**src/rtl/mult_seq.sv**
```systemverilog
// Sequential shift-add multiplier, A_W x B_W -> A_W+B_W, one b bit per clock.
// Ports: clk, reset (sync, active-high), ld (rising-edge start), a, b,
//   busy, mult_rdy, result. Define MULT_SIGNED_EN for two's-complement operands.
module mult_seq #(
  parameter int A_W = 8,
  parameter int B_W = 8
) (
  input  logic               clk,
  input  logic               reset,
  input  logic               ld,
  input  logic [A_W-1:0]     a,
  input  logic [B_W-1:0]     b,
  output logic               busy,
  output logic               mult_rdy,
  output logic [A_W+B_W-1:0] result
);

  localparam int P  = A_W + B_W;
  localparam int CW = $clog2(B_W);
  localparam logic [CW-1:0] CNT_LAST = CW'(B_W - 1);

  typedef enum logic {IDLE, RUN} state_t;

  state_t          state;
  state_t          state_d;
  logic            ld_q;
  logic [P-1:0]    a_reg;
  logic [P-1:0]    acc;
  logic [P-1:0]    pp;
  logic [P-1:0]    sum;
  logic [P-1:0]    a_ext;
  logic [B_W-1:0]  b_reg;
  logic [CW-1:0]   cnt;
  logic            start;
  logic            last;

`ifdef MULT_SIGNED_EN
  assign a_ext = {{B_W{a[A_W-1]}}, a};
`else
  assign a_ext = {{B_W{1'b0}}, a};
`endif

  always_comb begin
    start   = ld & ~ld_q & (state == IDLE);
    last    = (cnt == CNT_LAST);
    pp      = b_reg[0] ? (a_reg << cnt) : '0;
`ifdef MULT_SIGNED_EN
    // b's MSB carries negative weight
    sum     = last ? (acc - pp) : (acc + pp);
`else
    sum     = acc + pp;
`endif
    state_d = state;
    unique case (state)
      IDLE: if (start) state_d = RUN;
      RUN:  if (last)  state_d = IDLE;
      default: state_d = IDLE;
    endcase
  end

  always_ff @(posedge clk) begin
    if (reset) state <= IDLE;
    else       state <= state_d;
  end

  always_ff @(posedge clk) begin
    if (reset) begin
      // ld_q=1 so ld held through reset release is not an edge
      ld_q     <= 1'b1;
      a_reg    <= '0;
      b_reg    <= '0;
      acc      <= '0;
      cnt      <= '0;
      busy     <= 1'b0;
      mult_rdy <= 1'b0;
      result   <= '0;
    end else begin
      ld_q <= ld;
      unique case (state)
        IDLE: begin
          if (start) begin
            a_reg    <= a_ext;
            b_reg    <= b;
            acc      <= '0;
            cnt      <= '0;
            busy     <= 1'b1;
            mult_rdy <= 1'b0;
          end else if (!ld) begin
            mult_rdy <= 1'b0;
          end
        end
        RUN: begin
          acc   <= sum;
          b_reg <= b_reg >> 1;
          cnt   <= cnt + CW'(1);
          if (last) begin
            result   <= sum;
            mult_rdy <= 1'b1;
            busy     <= 1'b0;
          end
        end
        default: ;
      endcase
    end
  end

endmodule
```
**config.mk**
```make
export PLATFORM = ihp-sg13g2
export DESIGN_NAME = mult_seq
export DESIGN_NICKNAME = d
export VERILOG_FILES = /design/src/rtl/mult_seq.sv
export SDC_FILE = /design/constraint.sdc
export NUM_CORES = 1
export LEC_CHECK = 0
export BUFFER_PORTS_ARGS = -buffer_cell sg13g2_buf_2
export CAP_MARGIN = 10
export CORE_MARGIN = 25
export CORE_UTILIZATION = 45
export CTS_BUF_LIST = sg13g2_buf_4 sg13g2_buf_8
export DETAILED_ROUTE_END_ITERATION = 8
export SLEW_MARGIN = 20
export SYNTH_ARGS = -nofsm -noshare
export SYNTH_HDL_FRONTEND = slang
export SYNTH_SLANG_ARGS = --single-unit
```
**constraint.sdc**
```tcl
create_clock -name clk -period 2.55 [get_ports clk]
set_clock_uncertainty 0.1 [all_clocks]
set_input_delay 0.765 -clock clk [delete_from_list [all_inputs] [get_ports clk]]
set_output_delay 0.765 -clock clk [all_outputs]
set_load 0.01 [all_outputs]
```
======== After elaboration in Yosys (flattened, before gate mapping) ========
Index checks and enable logic that the tools add are counted.
operators by class
  shift operators ......................... 1
  mux-type cells .......................... 17
  add/subtract/negate cells ............... 2
  bitwise operators ....................... 4
  reduce and logical (&&, ||, !) cells .... 4
  equality and inequality tests ........... 4
operators by type and width
  operator             number
  $mux 16              2
  $pmux 16 s2          1
  $add 16x16->16       1
  $pmux 8 s2           1
  $shl 8x3->16         1
  $mux 8               1
  $reduce_and 2->1     4
  $mux 1               7
  $pmux 1 s2           3
  $pmux 3 s2           1
  $add 3x1->3 const B  1
  $eq 3x3->1 const B   1
  $mux 3               1
  $ne 3x3->1 const B   1
  $and 1x1->1          2
  $ne 2x1->1 const B   1
  $ne 2x2->1 const B   1
  $not 1->1            2
storage, ports and cells
  register bits ........................... 55
  output and inout port bits .............. 18
  input bits .............................. 19
  logic and storage cells ................. 41

======== Depth between registers and ports, before layout ========
Gate-level depths: netlist of run 1.
  word-level depth ........................ 5
  mapped depth ............................ 13
  gate-level depth less buffers ........... 10

======== Least setup slack after synthesis of run 1 ========
Ideal clock, no wire load.
  path type ............................... register -> register
  start ................................... register cnt[1]
  end ..................................... register result[14]
  buffers on the path ..................... 2
  arrival time ............................ 1.883 ns
  cell stages (with the launch flop) ...... 13
  required time ........................... 2.323 ns
  library setup time ...................... 0.127 ns
  clock period less this slack ............ 2.110 ns
  slack ................................... 0.440 ns
  cell sequence ........................... dfrbpq_1 -> buf_16 -> mux2_1 -> and2_2 -> a21o_1 -> a221oi_1 -> o21ai_1 -> a221oi_1 -> buf_8 -> a221oi_1 -> a221oi_1 -> mux2_1 -> o21ai_1
between the ends
  longest elaborated chain between the ends .. 3
  elaborated cells on any way between the ends .. 5
  those cells by class .................... 1 x add/sub; 1 x eq/ne; 1 x shift; 1 x mux; 1 x reduce/logical
ends and longest elaborated chain
  what                    RTL line  source
  start, declared         33        logic [CW-1:0] cnt;
  start signal, assigned  95        cnt <= cnt + CW'(1);
  $shl 8x3->16            46        pp = b_reg[0] ? (a_reg << cnt) : '0;
  $mux 16                 46
  $add 16x16->16          51        sum = acc + pp;
  end signal, assigned    97        result <= sum;
  end, declared           15        output logic [A_W+B_W-1:0] result
Several ways; a longest one is shown, not always the timed one.
A chain may end at the register's enable or synchronous reset.

======== Worst setup path after layout of run 1 ========
  start ................................... register cnt[0]
  end ..................................... register result[14]
Same word-level chain as after synthesis.

==> impl_metrics.ini, run 1 <==
[routing]
drtIter0Drc = 293
ant_nets = 0
wl_metal2_mm = 7.35
dr_wl_metal3_mm = 5.30
drc = 0
wire_per_inst_um = 23.0
wl_metal4_um = 582
drtPass1Iterations = 5
via_per_inst = 6.01
num_vias = 3462
drt_wl_total_mm = 13.2

[setup_path]
max_stage_delay_ps = 290
rr_worst_depth = 12
crit_required_ps = 2570
endpoint_kind = flop
crit_fanout = 8
critPathArrivalTime_ps = 2390
r2r_end = result[14]
r2r_slack_ps = 170
startpoint_type = flop
startpoint = cnt[0]
slowest_stage = mux4_1
crit_path_end = result[14]
path_class = flop to flop
r2r-start = cnt[0]
path_cells = buf_2, buf_1, mux4_1, mux2_1, nand3_1, o21ai_1, a22oi_1, and3_1, a221oi_1, a221oi_1, mux2_1, o21ai_1

[grt]
grtUsagemetal3_pct = 8.54
grt_busiest_layer = Metal2
use_metal2_pct = 16.3
grt_pass1_vias = 3439
grt_start_max_net_pins = 9
track_usage_pct = 5.99
antenna_found_initial = 0
grt_pass1_wl_mm = 21.4
metal4_usage_pct = 0.0291
overflow = 0

[synthesis]
syn_inst = 476
yosys_warnings = 1
syn_area_mm2 = 0.00696
ys_seq_elements = 55
ys_seq_area_share_pct = 38.7
syn_avg_cell_area_um2 = 14.6
ys_types = 36

[final_layout]
drive_above_1_share_pct = 10.1
reg.largest.list = acc x16, result x16
fin_area_mm2 = 0.00755
syn2layout_area_growth_pct = 8.50
num_antenna_cells = 0
nets = 596

[timing]
fin_tns_setup_ps = 0
fin_crit_ps = 2380
holdWs_ps = 204
finalHoldViolations = 0
drv_slew = 0
worstMarginPinSlew_ps = 271
finalSetupViolations = 0
slew_headroom_pct = 89.2
fmax_mhz = 421
fin_crit_sh_pct = 93.2
rsz0062_at_grt = no
drv_fanout = 0

[worst_hold_path]
hold_class = flop to flop

[clocking]
cts_buffers = 9
cts_tree = done
h-tree-depth = 3
clk_pin_slew_ps = 50
clockBufferDepth = 2
clk_latency_ps = 250
cts_root_buf = buf_4
cts.sinks = 55

[floorplanning]
fp.dieH_um = 174
fp-row-count = 32
pin_count = 37
num_tap_cells = 0
fp.dieArea_mm2 = 0.0304
core_area_mm2 = 0.0150
start_util_pct = 46.4
die-width_um = 174

[pwr]
power.leakage_nw = 481
p_per_area_mw_per_mm2 = 213
vdd_drop_max_mv = 3.13
finalPower_w = 0.00161

[flow_run]
cap_violations = 0

[outcome]
outcome = finished clean

[place]
post-dp-hpwl_mm = 10.6
place_area_mm2 = 0.00737
port_buffers = 36
gp_congestion = 0.472
==> critical path, delay by kind of cell, from the launching register on <==
family,cells,cell delay (ps)
AND/OR/NAND/NOR,2,280
AO/OA/AOI/OAI,5,620
buffers and inverters,2,340
multiplexers,3,660
flip-flops,1,250
==> power by group <==
part           switching, W   total, W  internal (W)
combinational     0.0000562  0.0000941     0.0000378
sequential       0.00000862    0.00118       0.00117
clock              0.000199   0.000332      0.000132
==> synthesized netlist by cell type, drive strengths merged <==
master	n	area (µm²)
a21o	6	76.2
a21oi	54	495
a221oi	11	160
a22oi	14	152
and2	19	176
and3	5	63.5
and4	1	16.3
buf	43	582
dfrbpq	55	2690
inv	12	65.3
mux2	5	90.7
mux4	5	191
nand2	78	570
nand2b	6	54.4
nand3	13	118
nand3b	4	50.8
nand4	13	142
nor2	42	308
nor2b	13	122
nor3	15	136
o21ai	31	281
or2	6	58.1
or3	1	12.7
tiehi	1	7.26
xnor2	17	247
xor2	6	87.1
==> through the flow <==
stage / worst slack, ps / std cells / util (%)
global placement: 206 / 561 / 49.2
CTS: 85.0 / 571 / 50.1
floorplan: 440 / 530 / -
finish: 173 / 576 / 50.4
detailed placement: 99.1 / 561 / 49.2
global route: 19.2 / 576 / 50.4
==> worst min path at each step <==
stage / startpoint / to / slack (ps) / cells past startpoint
2_1_floorplan: acc[2] / result[2] / 180 / 2
3_3_place_gp: result[4] / result[4] / 190 / 2
3_5_place_dp: result[10] / result[10] / 190 / 2
4_1_cts: result[6] / result[6] / 210 / 2
5_1_grt: result[1] / result[1] / 230 / 2
6_report: result[10] / result[10] / 200 / 2
==> cells in the final DEF (no fill, tap or decap), drive strengths merged, types with 13 or more instances in the layout <==
cell and n:
a22oi 14, inv 13, nor3 15, tiehi 55, and2 19, nand4 13, nor2 42, xnor2 17
o21ai 31, dfrbpq 55, a21oi 54, nor2b 13, buf 88, nand2 78, nand3 13
==> repair_timing <==
item / CTS / global route
setup buffers: 0 / 5
gates resized for setup: 0 / 1
hold endpoints to repair: 0 / 0
hold buffers: 0 / 0
setup endpoints to repair: 0 / 18
==> per-layer routing <==
| layer | vias to the layer above | part of all wire [%] |
|---|---|---|
| Metal5 | - | 0 |
| Metal1 | 1826 | - |
| Metal4 | 0 | 4.4 |
| Metal3 | 102 | 40 |
| Metal2 | 1534 | 56 |
==> logic make-up (layout without fill, tap and decap cells) <==
kind of cell / after synthesis / count (layout) / synth area share [%]
AND/OR/NAND/NOR: 216 / 216 / 26.3
AO/OA/AOI/OAI: 116 / 116 / 16.7
flip-flops: 55 / 55 / 38.7
buffers and inverters: 55 / 101 / 9.31
XOR/XNOR: 23 / 23 / 4.80
multiplexers: 10 / 10 / 4.04
other: 1 / 55 / 0.104
==> cell type report <==
type	count	area [µm²]
clock buffer	9	131
clock inverter	1	5.44
fill	925	7430
inverter	12	65.3
multi-input combinational	365	3610
sequential	55	2690
tie	55	399
timing repair buffer	79	646
Note: power is estimated with default switching activity, not from simulation.
==> inputs of run 2 (changes only) <==
--- a/config.mk
+++ b/config.mk
@@ -5,13 +5,16 @@
 export SDC_FILE = /design/constraint.sdc
 export NUM_CORES = 1
 export LEC_CHECK = 0
+export ABC_AREA = 1
 export BUFFER_PORTS_ARGS = -buffer_cell sg13g2_buf_2
 export CAP_MARGIN = 10
 export CORE_MARGIN = 25
-export CORE_UTILIZATION = 45
+export CORE_UTILIZATION = 50
 export CTS_BUF_LIST = sg13g2_buf_4 sg13g2_buf_8
 export DETAILED_ROUTE_END_ITERATION = 8
+export PLACE_DENSITY = 0.71
 export SLEW_MARGIN = 20
 export SYNTH_ARGS = -nofsm -noshare
 export SYNTH_HDL_FRONTEND = slang
 export SYNTH_SLANG_ARGS = --single-unit
+export TNS_END_PERCENT = 1
==> run 2 against run 1 <==
Net effect: die area is 18% lower; core utilization is 8.4 points higher; clock-buffer cell count is the same; first-iteration DRC count is 40% lower; largest cell class is now registers; sequential share of layout area grew 4.8 points; critical path type unchanged; largest power group unchanged; non-clock buffer count decreased by 17; final area fell by 12%; total power shrank 1.6%; sequential cell count unchanged.
==> impl_metrics.ini, run 2 <==
[clocking]
clockBufferDepth = 2
cts_tree = done
cts_root_buf = buf_4
cts.sinks = 55
cts_buffers = 9
clk_pin_slew_ps = 50
clk_latency_ps = 240
h-tree-depth = 3

[routing]
drtPass1Iterations = 4
num_vias = 2803
drc = 0
via_per_inst = 5.31
drt_wl_total_mm = 10.4
ant_nets = 0
drtIter0Drc = 177
wire_per_inst_um = 19.6

[grt]
track_usage_pct = 6.06
metal4_usage_pct = 0
use_metal2_pct = 15.8
grt_start_max_net_pins = 9
grtUsagemetal3_pct = 9.19
grt_pass1_vias = 2835
antenna_found_initial = 0
overflow = 0
grt_busiest_layer = Metal2
grt_pass1_wl_mm = 17.1

[final_layout]
syn2layout_area_growth_pct = 15.1
num_antenna_cells = 0
final_common_cell = nand2_1
nets = 548
reg.largest.list = acc x16, result x16
fillers = 664
fin_area_mm2 = 0.00666
drive_above_1_share_pct = 13.4
utilization_pct = 58.8
layout_common_cells = 102 x nand2_1, 55 x dfrbpq_1, 55 x tiehi

[setup_path]
critPathArrivalTime_ps = 2320
path_class = flop to flop
cpMostUsedCell = nand2_2
startpoint_type = flop
crit_required_ps = 2560
slowest_stage = dfrbpq_1
crit_fanout = 6
max_stage_delay_ps = 250
path_cells = buf_1, nand2_1, o21ai_1, a21oi_1, nand3_1, nor2b_1, nand2_2, nand3_1, nand3_1, nand2_2, nand3_1, nand2_2, nand2_2, nand2_2, nand3_1, nand2_1, nand3_1, nand2_2, nand2_2, nand2_2, nand3_1, a21oi_1
crit_family = simple AND/OR/NAND/NOR gates
endpoint_kind = flop
cp_num_buf_inv = 1

[pwr]
power.leakage_nw = 309
p_per_area_mw_per_mm2 = 238
finalPower_w = 0.00158
vdd_drop_max_mv = 2.46

[worst_hold_path]
hold_class = flop to flop

[timing]
slew_headroom_pct = 90.5
fin_crit_ps = 2310
drv_fanout = 0
fin_crit_sh_pct = 90.6
finalHoldViolations = 0
fmax_mhz = 433
worstMarginPinSlew_ps = 239
rsz0062_at_grt = no
finalSetupViolations = 0
fin_tns_setup_ps = 0
drv_slew = 0

[synthesis]
yosysMostFrequentCell = nand2_1
ys_seq_elements = 55
synth-main-ff-cell = dfrbpq_1
ys_seq_area_share_pct = 46.6
synth_top_cell_area_share_pct = 46.6
syn_area_mm2 = 0.00579
netlist_top_cells_count = 102 x nand2_1, 55 x dfrbpq_1, 45 x inv_1, 42 x a21oi_1, 40 x o21ai_1
yosys-top-cells-area = dfrbpq_1 47%, nand2_1 13%, a21oi_1 6.6%, o21ai_1 6.3%, inv_1 4.2%
syn_inst = 419
yosys_warnings = 1
ys_types = 28
syn_avg_cell_area_um2 = 13.8
synth_top_area_cell = dfrbpq_1

[outcome]
outcome = finished clean

[place]
post-dp-hpwl_mm = 8.34
gp_congestion = 0.452
place_area_mm2 = 0.00651
port_buffers = 36

[floorplanning]
fp.dieArea_mm2 = 0.0248
fp-row-count = 28
core_area_mm2 = 0.0113
die-width_um = 158
num_tap_cells = 0
start_util_pct = 51.1
pin_count = 37
fp.dieH_um = 158

[flow_run]
cap_violations = 0
-- run 2: through the flow --
step | instances | worst slack (ps) | hold slack, ps
final | 528 | 239 | 193
after global routing | 528 | 33.4 | 219
after CTS | 527 | 233 | 200
after detailed placement | 517 | 253 | 185
after global placement | 517 | 343 | 181
after floorplan | 473 | 560 | 179
-- run 2: cell type report --
| type | instances | area, µm² | share of cell area [%] |
|---|---|---|---|
| inverter | 49 | 281 | 4.22 |
| sequential | 55 | 2690 | 40.5 |
| multi-input combinational | 297 | 2630 | 39.5 |
| tie | 55 | 399 | 6.00 |
| clock buffer | 9 | 131 | 1.96 |
| clock inverter | 1 | 5.44 | 0.0818 |
| timing repair buffer | 62 | 517 | 7.77 |
-- run 2: where the power goes --
part	switching (W)	internal (W)
clock	0.000184	0.000132
sequential	0.00000670	0.00118
combinational	0.0000572	0.0000264
-- run 2: worst paths after layout --
kind                              from  endpoint  slack [ps]  cells after the start
worst max register to register  cnt[0]   acc[14]         240                     22
worst min-delay path              busy      busy         190                      2
worst max-delay path            cnt[0]   acc[14]         240                     22
worst min register to register    busy      busy         190                      2
-- run 2: kinds of logic (layout without fill, tap and decap cells) --
kind of cell	after synthesis	count (layout)	synth area share, %
AND/OR/NAND/NOR	192	192	27.4
AO/OA/AOI/OAI	93	93	15.0
buffers and inverters	66	121	7.87
flip-flops	55	55	46.6
XOR/XNOR	12	12	3.01
other	1	55	0.125
-- run 2: per-layer routing --
layer	part of all wire, %	wire length, µm
Metal5	0	0
Metal4	1.7	173
Metal3	42	4370
Metal2	56	5830
-- run 2: worst min-delay path: stages (launching register included) --
cell      delay, ps
dfrbpq_1        180
inv_1            30
a21oi_1          50
-- run 2: timing repair --
| action | 4_1_cts | 5_1_grt |
|---|---|---|
| hold buffers | 0 | 0 |
| setup buffers | 0 | 1 |
| gates resized for setup | 0 | 1 |
| setup endpoints to repair | 0 | 4 |
